<file path="src/rtl/pipelined_adder_tree.sv">
// Pipelined multi-operand unsigned adder: a registered binary tree reduces one beat
// per cycle, and beat sums are accumulated per packet into a saturating result.
module pipelined_adder_tree #(
  parameter int WIDTH        = 3,
  parameter int NUM_OPERANDS = 8,
  parameter int ACC_WIDTH    = 8
) (
  input  logic                          clk,
  input  logic                          rst,
  input  logic                          in_valid,
  output logic                          in_ready,
  input  logic [NUM_OPERANDS*WIDTH-1:0] in_operands,
  input  logic                          in_last,
  output logic                          out_valid,
  input  logic                          out_ready,
  output logic [ACC_WIDTH-1:0]          out_sum,
  output logic                          out_overflow
);

  localparam int LEVELS    = $clog2(NUM_OPERANDS);
  localparam int SUM_WIDTH = WIDTH + LEVELS;
  localparam int NODES     = NUM_OPERANDS - 1;
  localparam int TOP_BASE  = (NODES - 1) * SUM_WIDTH;
  localparam int PAD       = ACC_WIDTH + 1 - SUM_WIDTH;

  // Tree levels 1..LEVELS are packed back to back; level k holds NUM_OPERANDS>>k nodes.
  function automatic int level_base(input int k);
    return (NUM_OPERANDS - 2 * (NUM_OPERANDS >> k)) * SUM_WIDTH;
  endfunction

  logic [NODES*SUM_WIDTH-1:0] node_d;
  logic [NODES*SUM_WIDTH-1:0] node_q;
  logic [LEVELS-1:0]          stage_valid;
  logic [LEVELS-1:0]          stage_last;
  logic                       advance;
  logic [ACC_WIDTH-1:0]       acc;
  logic                       ovf;
  logic [SUM_WIDTH-1:0]       tree_sum;
  logic [ACC_WIDTH:0]         total;
  logic                       carry;
  logic [ACC_WIDTH-1:0]       sat_sum;
  logic                       final_valid;
  logic                       final_last;

  assign advance  = !out_valid || out_ready;
  assign in_ready = advance;

  always_comb begin
    node_d = '0;
    for (int i = 0; i < NUM_OPERANDS / 2; i++) begin
      node_d[i*SUM_WIDTH +: SUM_WIDTH] =
        {{LEVELS{1'b0}}, in_operands[2*i*WIDTH +: WIDTH]} +
        {{LEVELS{1'b0}}, in_operands[(2*i+1)*WIDTH +: WIDTH]};
    end
    for (int k = 2; k <= LEVELS; k++) begin
      for (int i = 0; i < (NUM_OPERANDS >> k); i++) begin
        node_d[level_base(k) + i*SUM_WIDTH +: SUM_WIDTH] =
          node_q[level_base(k-1) + 2*i*SUM_WIDTH +: SUM_WIDTH] +
          node_q[level_base(k-1) + (2*i+1)*SUM_WIDTH +: SUM_WIDTH];
      end
    end
  end

  always_ff @(posedge clk) begin
    if (advance) begin
      node_q     <= node_d;
      stage_last <= (stage_last << 1) | LEVELS'(in_last);
    end
  end

  always_ff @(posedge clk) begin
    if (rst) begin
      stage_valid <= '0;
    end else if (advance) begin
      stage_valid <= (stage_valid << 1) | LEVELS'(in_valid);
    end
  end

  assign final_valid = stage_valid[LEVELS-1];
  assign final_last  = stage_last[LEVELS-1];
  assign tree_sum    = node_q[TOP_BASE +: SUM_WIDTH];
  assign total       = {1'b0, acc} + {{PAD{1'b0}}, tree_sum};
  assign carry       = total[ACC_WIDTH];
  assign sat_sum     = carry ? {ACC_WIDTH{1'b1}} : total[ACC_WIDTH-1:0];

  // A last beat publishes the packet total and clears the accumulator in the same edge,
  // so the next packet can follow without an idle cycle.
  always_ff @(posedge clk) begin
    if (rst) begin
      acc          <= '0;
      ovf          <= 1'b0;
      out_valid    <= 1'b0;
      out_sum      <= '0;
      out_overflow <= 1'b0;
    end else if (advance) begin
      if (final_valid && final_last) begin
        out_sum      <= sat_sum;
        out_overflow <= ovf | carry;
        out_valid    <= 1'b1;
        acc          <= '0;
        ovf          <= 1'b0;
      end else begin
        out_valid <= 1'b0;
        if (final_valid) begin
          acc <= sat_sum;
          ovf <= ovf | carry;
        end
      end
    end
  end

endmodule

</file>
<file path="config.mk">
export PLATFORM = asap7
export DESIGN_NAME = pipelined_adder_tree
export DESIGN_NICKNAME = d
export VERILOG_FILES = /design/src/rtl/pipelined_adder_tree.sv
export SDC_FILE = /design/constraint.sdc
export NUM_CORES = 1
export LEC_CHECK = 0
export CAP_MARGIN = 5
export CORE_MARGIN = 1
export CORE_UTILIZATION = 35
export CORNER = TC
export DETAILED_ROUTE_END_ITERATION = 10
export DONT_BUFFER_PORTS = 1
export HOLD_SLACK_MARGIN = 5.0
export PLACE_DENSITY_LB_ADDON = 0.08
export SLEW_MARGIN = 10
export SYNTH_ARGS = -nofsm -noshare
export SYNTH_HDL_FRONTEND = slang
export SYNTH_SLANG_ARGS = --single-unit
</file>
<file path="constraint.sdc">
# times in ps, capacitances in fF
create_clock -name clk -period 330 [get_ports clk]
set_input_delay 49.5 -clock clk [delete_from_list [all_inputs] [get_ports clk]]
set_output_delay 49.5 -clock clk [all_outputs]
set_load 1 [all_outputs]
</file>
==> results of run 1 <==
[cell usage in the layout, fill, tap and decap left out, types with 2 or more instances in the layout]
master / netlist / layout
DFFHQNx1: 57 / 57
INVx1: 55 / 54
OA21x2: 39 / 39
NAND2x1: 32 / 32
NOR2x1: 19 / 19
FAx1: 19 / 19
AND2x2: 15 / 15
AO21x1: 11 / 11
OA211x2: 11 / 11
OR3x1: 10 / 10
XOR2x2: 9 / 9
BUFx4: 0 / 9
AND3x1: 8 / 8
BUFx2: 11 / 7
OR2x2: 6 / 6
AOI21x1: 6 / 6
AOI211x1: 5 / 5
OR4x1: 4 / 4
AOI221x1: 4 / 4
BUFx3: 1 / 4
XNOR2x2: 3 / 3
OAI21x1: 3 / 3
AO221x1: 2 / 2
BUFx10: 0 / 2
[synth_stat cells]
cell type / count / area share (%)
OR5x1: 1 / 0.26
OA22x2: 1 / 0.33
AO21x1: 11 / 2.2
AND4x1: 1 / 0.23
XOR2x2: 9 / 3.2
XNOR2x2: 3 / 1.1
BUFx2: 11 / 1.8
AND2x2: 15 / 3.0
DFFHQNx1: 57 / 37
NOR2x1: 19 / 3.7
OR3x1: 10 / 2.0
AO221x1: 2 / 0.66
OA222x2: 1 / 0.39
OR2x2: 6 / 1.2
OA211x2: 11 / 2.9
BUFx3: 1 / 0.20
BUFx6f: 1 / 0.33
AO31x2: 1 / 0.52
AOI211x1: 5 / 2.0
AND3x1: 8 / 1.6
INVx1: 55 / 5.4
OAI21x1: 3 / 0.79
OA21x2: 39 / 9.0
NAND2x1: 32 / 6.3
FAx1: 19 / 8.7
AOI221x1: 4 / 1.8
MAJx2: 1 / 0.30
OR4x1: 4 / 0.92
NOR2x2: 1 / 0.33
AOI21x1: 6 / 1.6
[report_power, final]
group / total, mW / internal [mW] / leakage [nW] / switching [mW]
sequential: 0.300 / 0.270 / 12.9 / 0.0293
clock: 0.164 / 0.0895 / 2.11 / 0.0747
combinational: 0.258 / 0.135 / 23.0 / 0.124
total: 0.722 / 0.495 / 38.0 / 0.228
[routing by layer]
metal  GRT usage [%]  share of wire [%]  up-vias
M1                 -                  -     1074
M2             11.27                 42     1396
M3             10.02                 47       87
M4             2.743                6.6       35
M5             2.354                3.8        0
M6                 0                  0        0
M7                 0                  0        -
[final cells by class]
class | count | area share, %
multi-input cells | 213 | 50.45
flip-flops and latches | 57 | 34.38
inverters | 55 | 5.006
well taps | 82 | 4.946
clock buffers | 15 | 3.438
repair buffers | 9 | 1.628
clock inverters | 1 | 0.1508
[what timing repair did]
| item | CTS | global route |
|---|---|---|
| setup buffers | 0 | 0 |
| hold buffers | 3 | 1 |
| hold endpoints to repair | 14 | 1 |
[metrics by stage]
| stage | worst slack (ps) | cells | utilization, % | power (mW) | area (um2) |
|---|---|---|---|---|---|
| 6_report | 32.78 | 432 | 38.88 | 0.7223 | 48.35 |
| 5_1_grt | 16.02 | 432 | 38.88 | 0.7527 | 48.35 |
| 4_1_cts | 33.63 | 431 | 38.82 | 0.7298 | 48.27 |
| 3_5_place_dp | 41.29 | 412 | 37.25 | 0.5674 | 46.32 |
| 3_3_place_gp | 43.25 | 412 | 37.25 | 0.5658 | 46.32 |
| 2_1_floorplan | 9.190 | 338 | - | 0.5433 | 44.45 |
[path summary, 6_finish.rpt]
kind / depth (start not counted) / slack, ps / end / startpoint
setup / recovery: 3 / 33 / in_ready / out_valid$_SDFFE_PP0P_
hold / removal: 3 / 9 / acc[4]$_SDFFE_PP0P_ / rst
setup reg to reg: 7 / 43 / out_sum[4]$_SDFFE_PP0P_ / node_q[36]$_DFFE_PP_
hold reg to reg: 1 / 55 / stage_last[1]$_DFFE_PP_ / stage_last[0]$_DFFE_PP_
[registers in the layout, indices dropped and copies added, names as in the netlist]
register,cells
node_q,32
acc,8
out_sum,8
stage_last,3
stage_valid,3
out_overflow,1
out_valid,1
ovf,1
[kinds of logic after synthesis]
| family | Yosys count | share of synthesized area, % |
|---|---|---|
| AOI/OAI and AO/OA | 84 | 22.07 |
| and+or+nand+nor | 97 | 19.45 |
| DFF | 57 | 37.39 |
| xor gates and xnor gates | 12 | 4.329 |
| buffers and inverters | 68 | 7.740 |
| adders and majority gates | 20 | 9.019 |
[critical path, delay by kind of cell, from the launching register on]
kind / cells / cell delay [ps]
buffers and inverters: 2 / 61
flip-flops: 1 / 58
AND/OR/NAND/NOR: 1 / 42
==> flow_metrics.tcl, run 1 <==
set metrics [dict create \
    clk_path_buf_depth 2 \
    gp_congestion 0.5336 \
    grt_pass1_wl_mm 1.190 \
    wl_per_cell_um 1.648 \
    cp-start-kind "register" \
    grt.overflow.total 0 \
    port-buffer-count 0 \
    wl_m3_um 336 \
    crit_arrival_ps 248 \
    clock.fmax_ghz 3.365 \
    status "completed" \
    slowest_stage "DFFHQNx1" \
    nNetsFinal 393 \
    ys_types 30 \
    synth_seq_cells 57 \
    cts_tree "done" \
    vias 2592 \
    powerDensity_nw_per_um2 14940 \
    vias_per_cell 6.000 \
    row_count 41 \
    fin_skew_ps 3.237 \
    min_path_type "input pin to register" \
    initial_utilization_pct 35.75 \
    synthesis.nets 386 \
    htree_levels 3 \
    max_cap_violations 0 \
    cpPeakStageDelay_ps 58 \
    synth_area_per_cell_um2 0.1315 \
    grt_max_degree 67 \
    setup_viol 0 \
    fillers 641 \
    grt_pass1_vias 2556 \
    rsz0062_at_grt "false" \
    die_area_um2 176.1 \
    p_leak_nw 38.03 \
    die_x_um 13.27 \
    drtPass1Iterations 4 \
    finalMaxSlewViolations 0 \
    grt_usage_pct 5.345 \
    ir_drop_mv 4.254 \
    hold_ws_ps 8.983 \
    clk_latency_ps 61 \
    cts_resized 0 \
    regArea_um2 16.62 \
    critPathRequiredTime_ps 281 \
    cts_buffers 9 \
    m4_length_um 47 \
    dp_hpwl_um 535.5 \
    area_growth_pct 8.758 \
    drt-initial-drc-count 94 \
    slew_headroom_pct 59.57 \
    multi_input_area_um2 24.39 \
    tns_ps 0 \
    cts_root_buf "BUFx4" \
    core_um2 124.3 \
    crit_type "register to primary output" \
    cp_cell_sequence "NOR2x1 > INVx2 > BUFx6f" \
    cts_sinks 57 \
    min_period_over_period_pct 90.07 \
    diodes 0 \
    routed_wl_um 712 \
    end_kind "primary output" \
    yosys_warnings 1 \
    m2_length_um 300 \
    dieHeight_um 13.27 \
    drc 0 \
    drive_gt1_share_pct 32.57 \
    yosysSeqAreaShare_pct 37.39 \
    antenna_left 0 \
    synthCells 338 \
    hold_viol 0 \
    syn_area_um2 44.45 \
    io_pins 40 \
    crit_path_max_fanout 66 \
    worstMarginPinSlew_ps 129.4 \
    clk_pin_slew_ps 20 \
    post-route-min-period_ps 297.2 \
]
Power figures use the tool's default switching activity.
==> run 2, diff against run 1 <==
--- a/config.mk
+++ b/config.mk
@@ -12,7 +12,7 @@
 export DETAILED_ROUTE_END_ITERATION = 10
 export DONT_BUFFER_PORTS = 1
 export HOLD_SLACK_MARGIN = 5.0
-export PLACE_DENSITY_LB_ADDON = 0.08
+export PLACE_DENSITY = 0.6
 export SLEW_MARGIN = 10
 export SYNTH_ARGS = -nofsm -noshare
 export SYNTH_HDL_FRONTEND = slang
==> flow_metrics.tcl, run 2 (same netlist as run 1, synthesis figures left out) <==
set metrics [dict create \
    status "completed" \
    min_path_type "input pin to register" \
    worstMarginPinSlew_ps 96.81 \
    antenna_left 0 \
    hold_ws_ps 8.095 \
    grt.overflow.total 0 \
    drive_gt1_share_pct 32.95 \
    layout_commonest_cell "DFFHQNx1" \
    rsz0062_at_grt "false" \
    dp_hpwl_um 509.1 \
    min_period_over_period_pct 87.73 \
    clk_latency_ps 62 \
    routed_wl_um 653 \
    cts_tree "done" \
    p_clk_share_pct 24.8 \
    largest_reg_flops 32 \
    core_um2 124.3 \
    cts_root_buf "BUFx4" \
    max_cap_violations 0 \
    dpl_cell_area_um2 46.70 \
    hold_viol 0 \
    dp_slack_ps 40.41 \
    powerDensity_nw_per_um2 15130 \
    fillers 607 \
    vias 2607 \
    crit_path_max_fanout 18 \
    io_pins 40 \
    slew_headroom_pct 69.75 \
    post-route-min-period_ps 289.5 \
    swShare_pct 30.29 \
    drtPass1Iterations 4 \
    htree_levels 3 \
    ir_drop_mv 4.763 \
    cts_resized 0 \
    comb_power_share_pct 34.7 \
    finalMaxSlewViolations 0 \
    intPower_uw 516.4 \
    postLayoutCoreUtil_pct 39.39 \
    gp_congestion 0.5554 \
    top_register "node_q" \
    fin_skew_ps 3.724 \
    cp-start-kind "register" \
    mostFrequentLayoutCells "DFFHQNx1, INVx1, OA21x2, NAND2x1" \
    row_count 41 \
    critPathRequiredTime_ps 281 \
    end_kind "primary output" \
    die_area_um2 176.1 \
    grt_pass1_wl_mm 1.121 \
    crit_arrival_ps 240 \
    p_leak_nw 39.52 \
    diodes 0 \
    drc 0 \
    die_x_um 13.27 \
    crit_type "register to primary output" \
    initial_utilization_pct 35.75 \
    nNetsFinal 396 \
    grt_usage_pct 4.948 \
    port-buffer-count 0 \
    area_growth_pct 10.17 \
    p_switching_uw 224.4 \
    finish.instance_area_um2 48.97 \
    reg.largest.list "node_q: 32 flops, acc: 8 flops, out_sum: 8 flops" \
    grt_pass1_vias 2573 \
    setup_viol 0 \
    cts_sinks 57 \
    clk_pin_slew_ps 20 \
    clock.fmax_ghz 3.454 \
    dieHeight_um 13.27 \
    post_cts.repair.setup_buffers 0 \
    vias_per_cell 6.007 \
    cts_buffers 9 \
    wl_per_cell_um 1.505 \
    setup_slack_ps 40.49 \
    clk_path_buf_depth 2 \
    drt-initial-drc-count 57 \
    p_seq_share_pct 40.5 \
    grt_max_degree 19 \
    tns_ps 0 \
]
## run 2: changes by cell type in the layout (fill, tap and decap cells not counted), sizes merged
cell,previous run,this run
BUF,24,27
INV,56,55
## run 2: per-layer routing
layer	vias up	wire (um)	GRT usage [%]
M3	83	306	9.139
M7	-	0	0
M4	30	56	3.036
M6	0	0	0
M1	1079	-	-
M2	1415	263	10.06
M5	0	26	2.284
## run 2: worst paths after layout
path / from / end / slack, ps / cells after the start
worst max register to register: acc[0]$_SDFFE_PP0P_ / out_sum[6]$_SDFFE_PP0P_ / 43 / 7
worst min-delay path: rst / acc[4]$_SDFFE_PP0P_ / 8 / 3
worst max-delay path: out_valid$_SDFFE_PP0P_ / in_ready / 40 / 3
worst min register to register: stage_last[0]$_DFFE_PP_ / stage_last[1]$_DFFE_PP_ / 57 / 1
## run 2: metrics by stage
step	instances	total power, mW
2_1_floorplan	338	0.5433
3_3_place_gp	415	0.5628
3_5_place_dp	415	0.5654
4_1_cts	433	0.7466
5_1_grt	434	0.7688
6_report	434	0.7409
## run 2: timing repair
item,4_1_cts,5_1_grt
endpoints found under the hold margin,14,1
hold buffers,3,1
endpoints found under the setup margin,0,0
## run 2: layout make-up
| cell class | count | area [um2] | area share [%] |
|---|---|---|---|
| inverters | 55 | 2.420 | 4.942 |
| flip-flops and latches | 57 | 16.62 | 33.94 |
| multi-input cells | 213 | 24.39 | 49.81 |
| clock buffers | 15 | 1.983 | 4.049 |
| well taps | 82 | 2.391 | 4.882 |
| repair buffers | 12 | 1.166 | 2.382 |
## run 2: power groups by stage
| stage | Clock [mW] | Sequential [mW] | Combinational [mW] |
|---|---|---|---|
| after floorplan | 0 | 0.307 | 0.236 |
| after global placement | 0 | 0.308 | 0.255 |
| after detailed placement | 0 | 0.308 | 0.257 |
| after CTS | 0.187 | 0.300 | 0.259 |
| after global routing | 0.194 | 0.303 | 0.272 |
| final | 0.184 | 0.300 | 0.257 |
## run 2: worst max-delay path, stage by stage (launching register included)
cell and delay (ps):
DFFHQNx1 58, NOR2x1 29, INVx2 47, BUFx6f 37
==> run 3, diff against run 2 <==
--- a/config.mk
+++ b/config.mk
@@ -7,12 +7,12 @@
 export LEC_CHECK = 0
 export CAP_MARGIN = 5
 export CORE_MARGIN = 1
-export CORE_UTILIZATION = 35
+export CORE_UTILIZATION = 57
 export CORNER = TC
 export DETAILED_ROUTE_END_ITERATION = 10
 export DONT_BUFFER_PORTS = 1
 export HOLD_SLACK_MARGIN = 5.0
-export PLACE_DENSITY = 0.6
+export PLACE_DENSITY = 0.85
 export SLEW_MARGIN = 10
 export SYNTH_ARGS = -nofsm -noshare
 export SYNTH_HDL_FRONTEND = slang
==> flow_metrics.tcl, run 3 (same netlist as run 1, synthesis figures left out) <==
set metrics [dict create \
    min_path_type "input pin to register" \
    io_pins 40 \
    setup_viol 0 \
    clock.fmax_ghz 3.439 \
    cts_sinks 57 \
    intPower_uw 471.9 \
    setup_slack_ps 39.18 \
    reg.largest.list "node_q: 32 flops, acc: 8 flops, out_sum: 8 flops" \
    die_area_um2 117.3 \
    largest_reg_flops 32 \
    wl_per_cell_um 1.525 \
    grt_pass1_wl_mm 1.083 \
    dp_slack_ps 39.57 \
    fin_skew_ps 5.791 \
    max_cap_violations 0 \
    port-buffer-count 0 \
    cts_root_buf "BUFx2" \
    multi_input_area_um2 24.39 \
    cts_resized 0 \
    area_growth_pct 7.413 \
    fillers 383 \
    routed_wl_um 633 \
    nNetsFinal 395 \
    end_kind "register" \
    ir_drop_mv 4.233 \
    grt_pass1_vias 2574 \
    post_cts.repair.setup_buffers 0 \
    rsz0062_at_grt "false" \
    drive_gt1_share_pct 32.76 \
    core_um2 76.05 \
    r2r_slack_ps 39 \
    cts_tree "done" \
    row_count 32 \
    hold_viol 0 \
    cts_buffers 9 \
    p_clk_share_pct 19.9 \
    crit_type "register to register" \
    worstMarginPinSlew_ps 96.42 \
    drc 0 \
    crit_path_max_fanout 3 \
    die_x_um 10.83 \
    critPathRequiredTime_ps 375 \
    tns_ps 0 \
    powerDensity_nw_per_um2 14580 \
    htree_levels 3 \
    clk_path_buf_depth 2 \
    vias 2681 \
    hold_ws_ps 9.684 \
    p_switching_uw 224.4 \
    layout_commonest_cell "DFFHQNx1" \
    cp-start-kind "register" \
    diodes 0 \
    drt-initial-drc-count 93 \
    regArea_um2 16.62 \
    initial_utilization_pct 58.45 \
    mostFrequentLayoutCells "DFFHQNx1, INVx1, OA21x2, NAND2x1" \
    p_seq_share_pct 43.0 \
    status "completed" \
    antenna_left 0 \
    dp_hpwl_um 492.4 \
    top_register "node_q" \
    drtPass1Iterations 3 \
    vias_per_cell 6.460 \
    clk_pin_slew_ps 28 \
    comb_power_share_pct 37.1 \
    p_leak_nw 38.02 \
    post-route-min-period_ps 290.8 \
    grt_usage_pct 6.898 \
    m4_length_um 56 \
    grt_max_degree 67 \
    m2_length_um 230 \
    crit_arrival_ps 335 \
    slew_headroom_pct 69.87 \
    clk_latency_ps 60 \
    grt.overflow.total 0 \
    gp_congestion 0.5475 \
    swShare_pct 32.23 \
    total_power_uw 696.4 \
    finalMaxSlewViolations 0 \
    dieHeight_um 10.83 \
    min_period_over_period_pct 88.13 \
    wl_m3_um 328 \
]
==> run 3: cell types whose count changed in the layout (fill, tap and decap cells not counted) <==
cell    previous run  this run
BUFx24             1         0
INVx3              0         1
BUFx4              9         0
BUFx4f             3         2
BUFx6f             3         0
BUFx2              5        15
BUFx10             1         3
==> run 3: final timing paths <==
path                                 from                      end  depth (start not counted)
setup reg to reg     node_q[24]$_DFFE_PP_     node_q[40]$_DFFE_PP_                          9
hold / removal                        rst      acc[3]$_SDFFE_PP0P_                          3
setup / recovery     node_q[24]$_DFFE_PP_     node_q[40]$_DFFE_PP_                          9
hold reg to reg   stage_last[0]$_DFFE_PP_  stage_last[1]$_DFFE_PP_                          1
==> run 3: routing by layer <==
layer	vias up	GRT usage [%]	share of wire, %
M6	0	0	0
M4	25	3.410	8.8
M5	0	2.118	2.7
M3	109	14.25	52
M1	1078	-	-
M2	1469	13.86	36
M7	-	0	0
==> run 3: final cells by class <==
| type | instances | share of cell area [%] |
|---|---|---|
| Clock buffer | 14 | 2.870 |
| Clock inverter | 1 | 0.1527 |
| Inverter | 55 | 5.069 |
| Multi-Input combinational cell | 213 | 51.08 |
| Sequential cell | 57 | 34.81 |
| Tap cell | 64 | 3.908 |
| Timing Repair Buffer | 11 | 2.107 |
==> run 3: power groups by stage <==
stage / logic (mW) / clock network, mW / registers (mW)
CTS: 0.259 / 0.140 / 0.299
global placement: 0.252 / 0 / 0.307
detailed placement: 0.257 / 0 / 0.308
global route: 0.272 / 0.147 / 0.301
finish: 0.259 / 0.138 / 0.299
floorplan: 0.236 / 0 / 0.307
==> run 3: per-stage QoR <==
step | utilization (%) | std cells | cell area, um2
after floorplan | - | 338 | 44.45
after global placement | 60.41 | 395 | 45.94
after detailed placement | 60.41 | 395 | 45.94
after CTS | 62.60 | 413 | 47.60
after global routing | 62.79 | 415 | 47.75
final | 62.79 | 415 | 47.75
==> run 3: worst max-delay path, cell delays in order, from the launching register on <==
cell and delay [ps]:
DFFHQNx1 68, NOR2x1 22, FAx1 23, INVx1 17
FAx1 23, INVx1 17, FAx1 22, INVx1 18
FAx1 50, AOI21x1 16
==> run 3: what timing repair did <==
action / CTS / global route
endpoints found under the hold margin: 14 / 2
hold buffers: 3 / 2
endpoints found under the setup margin: 0 / 0
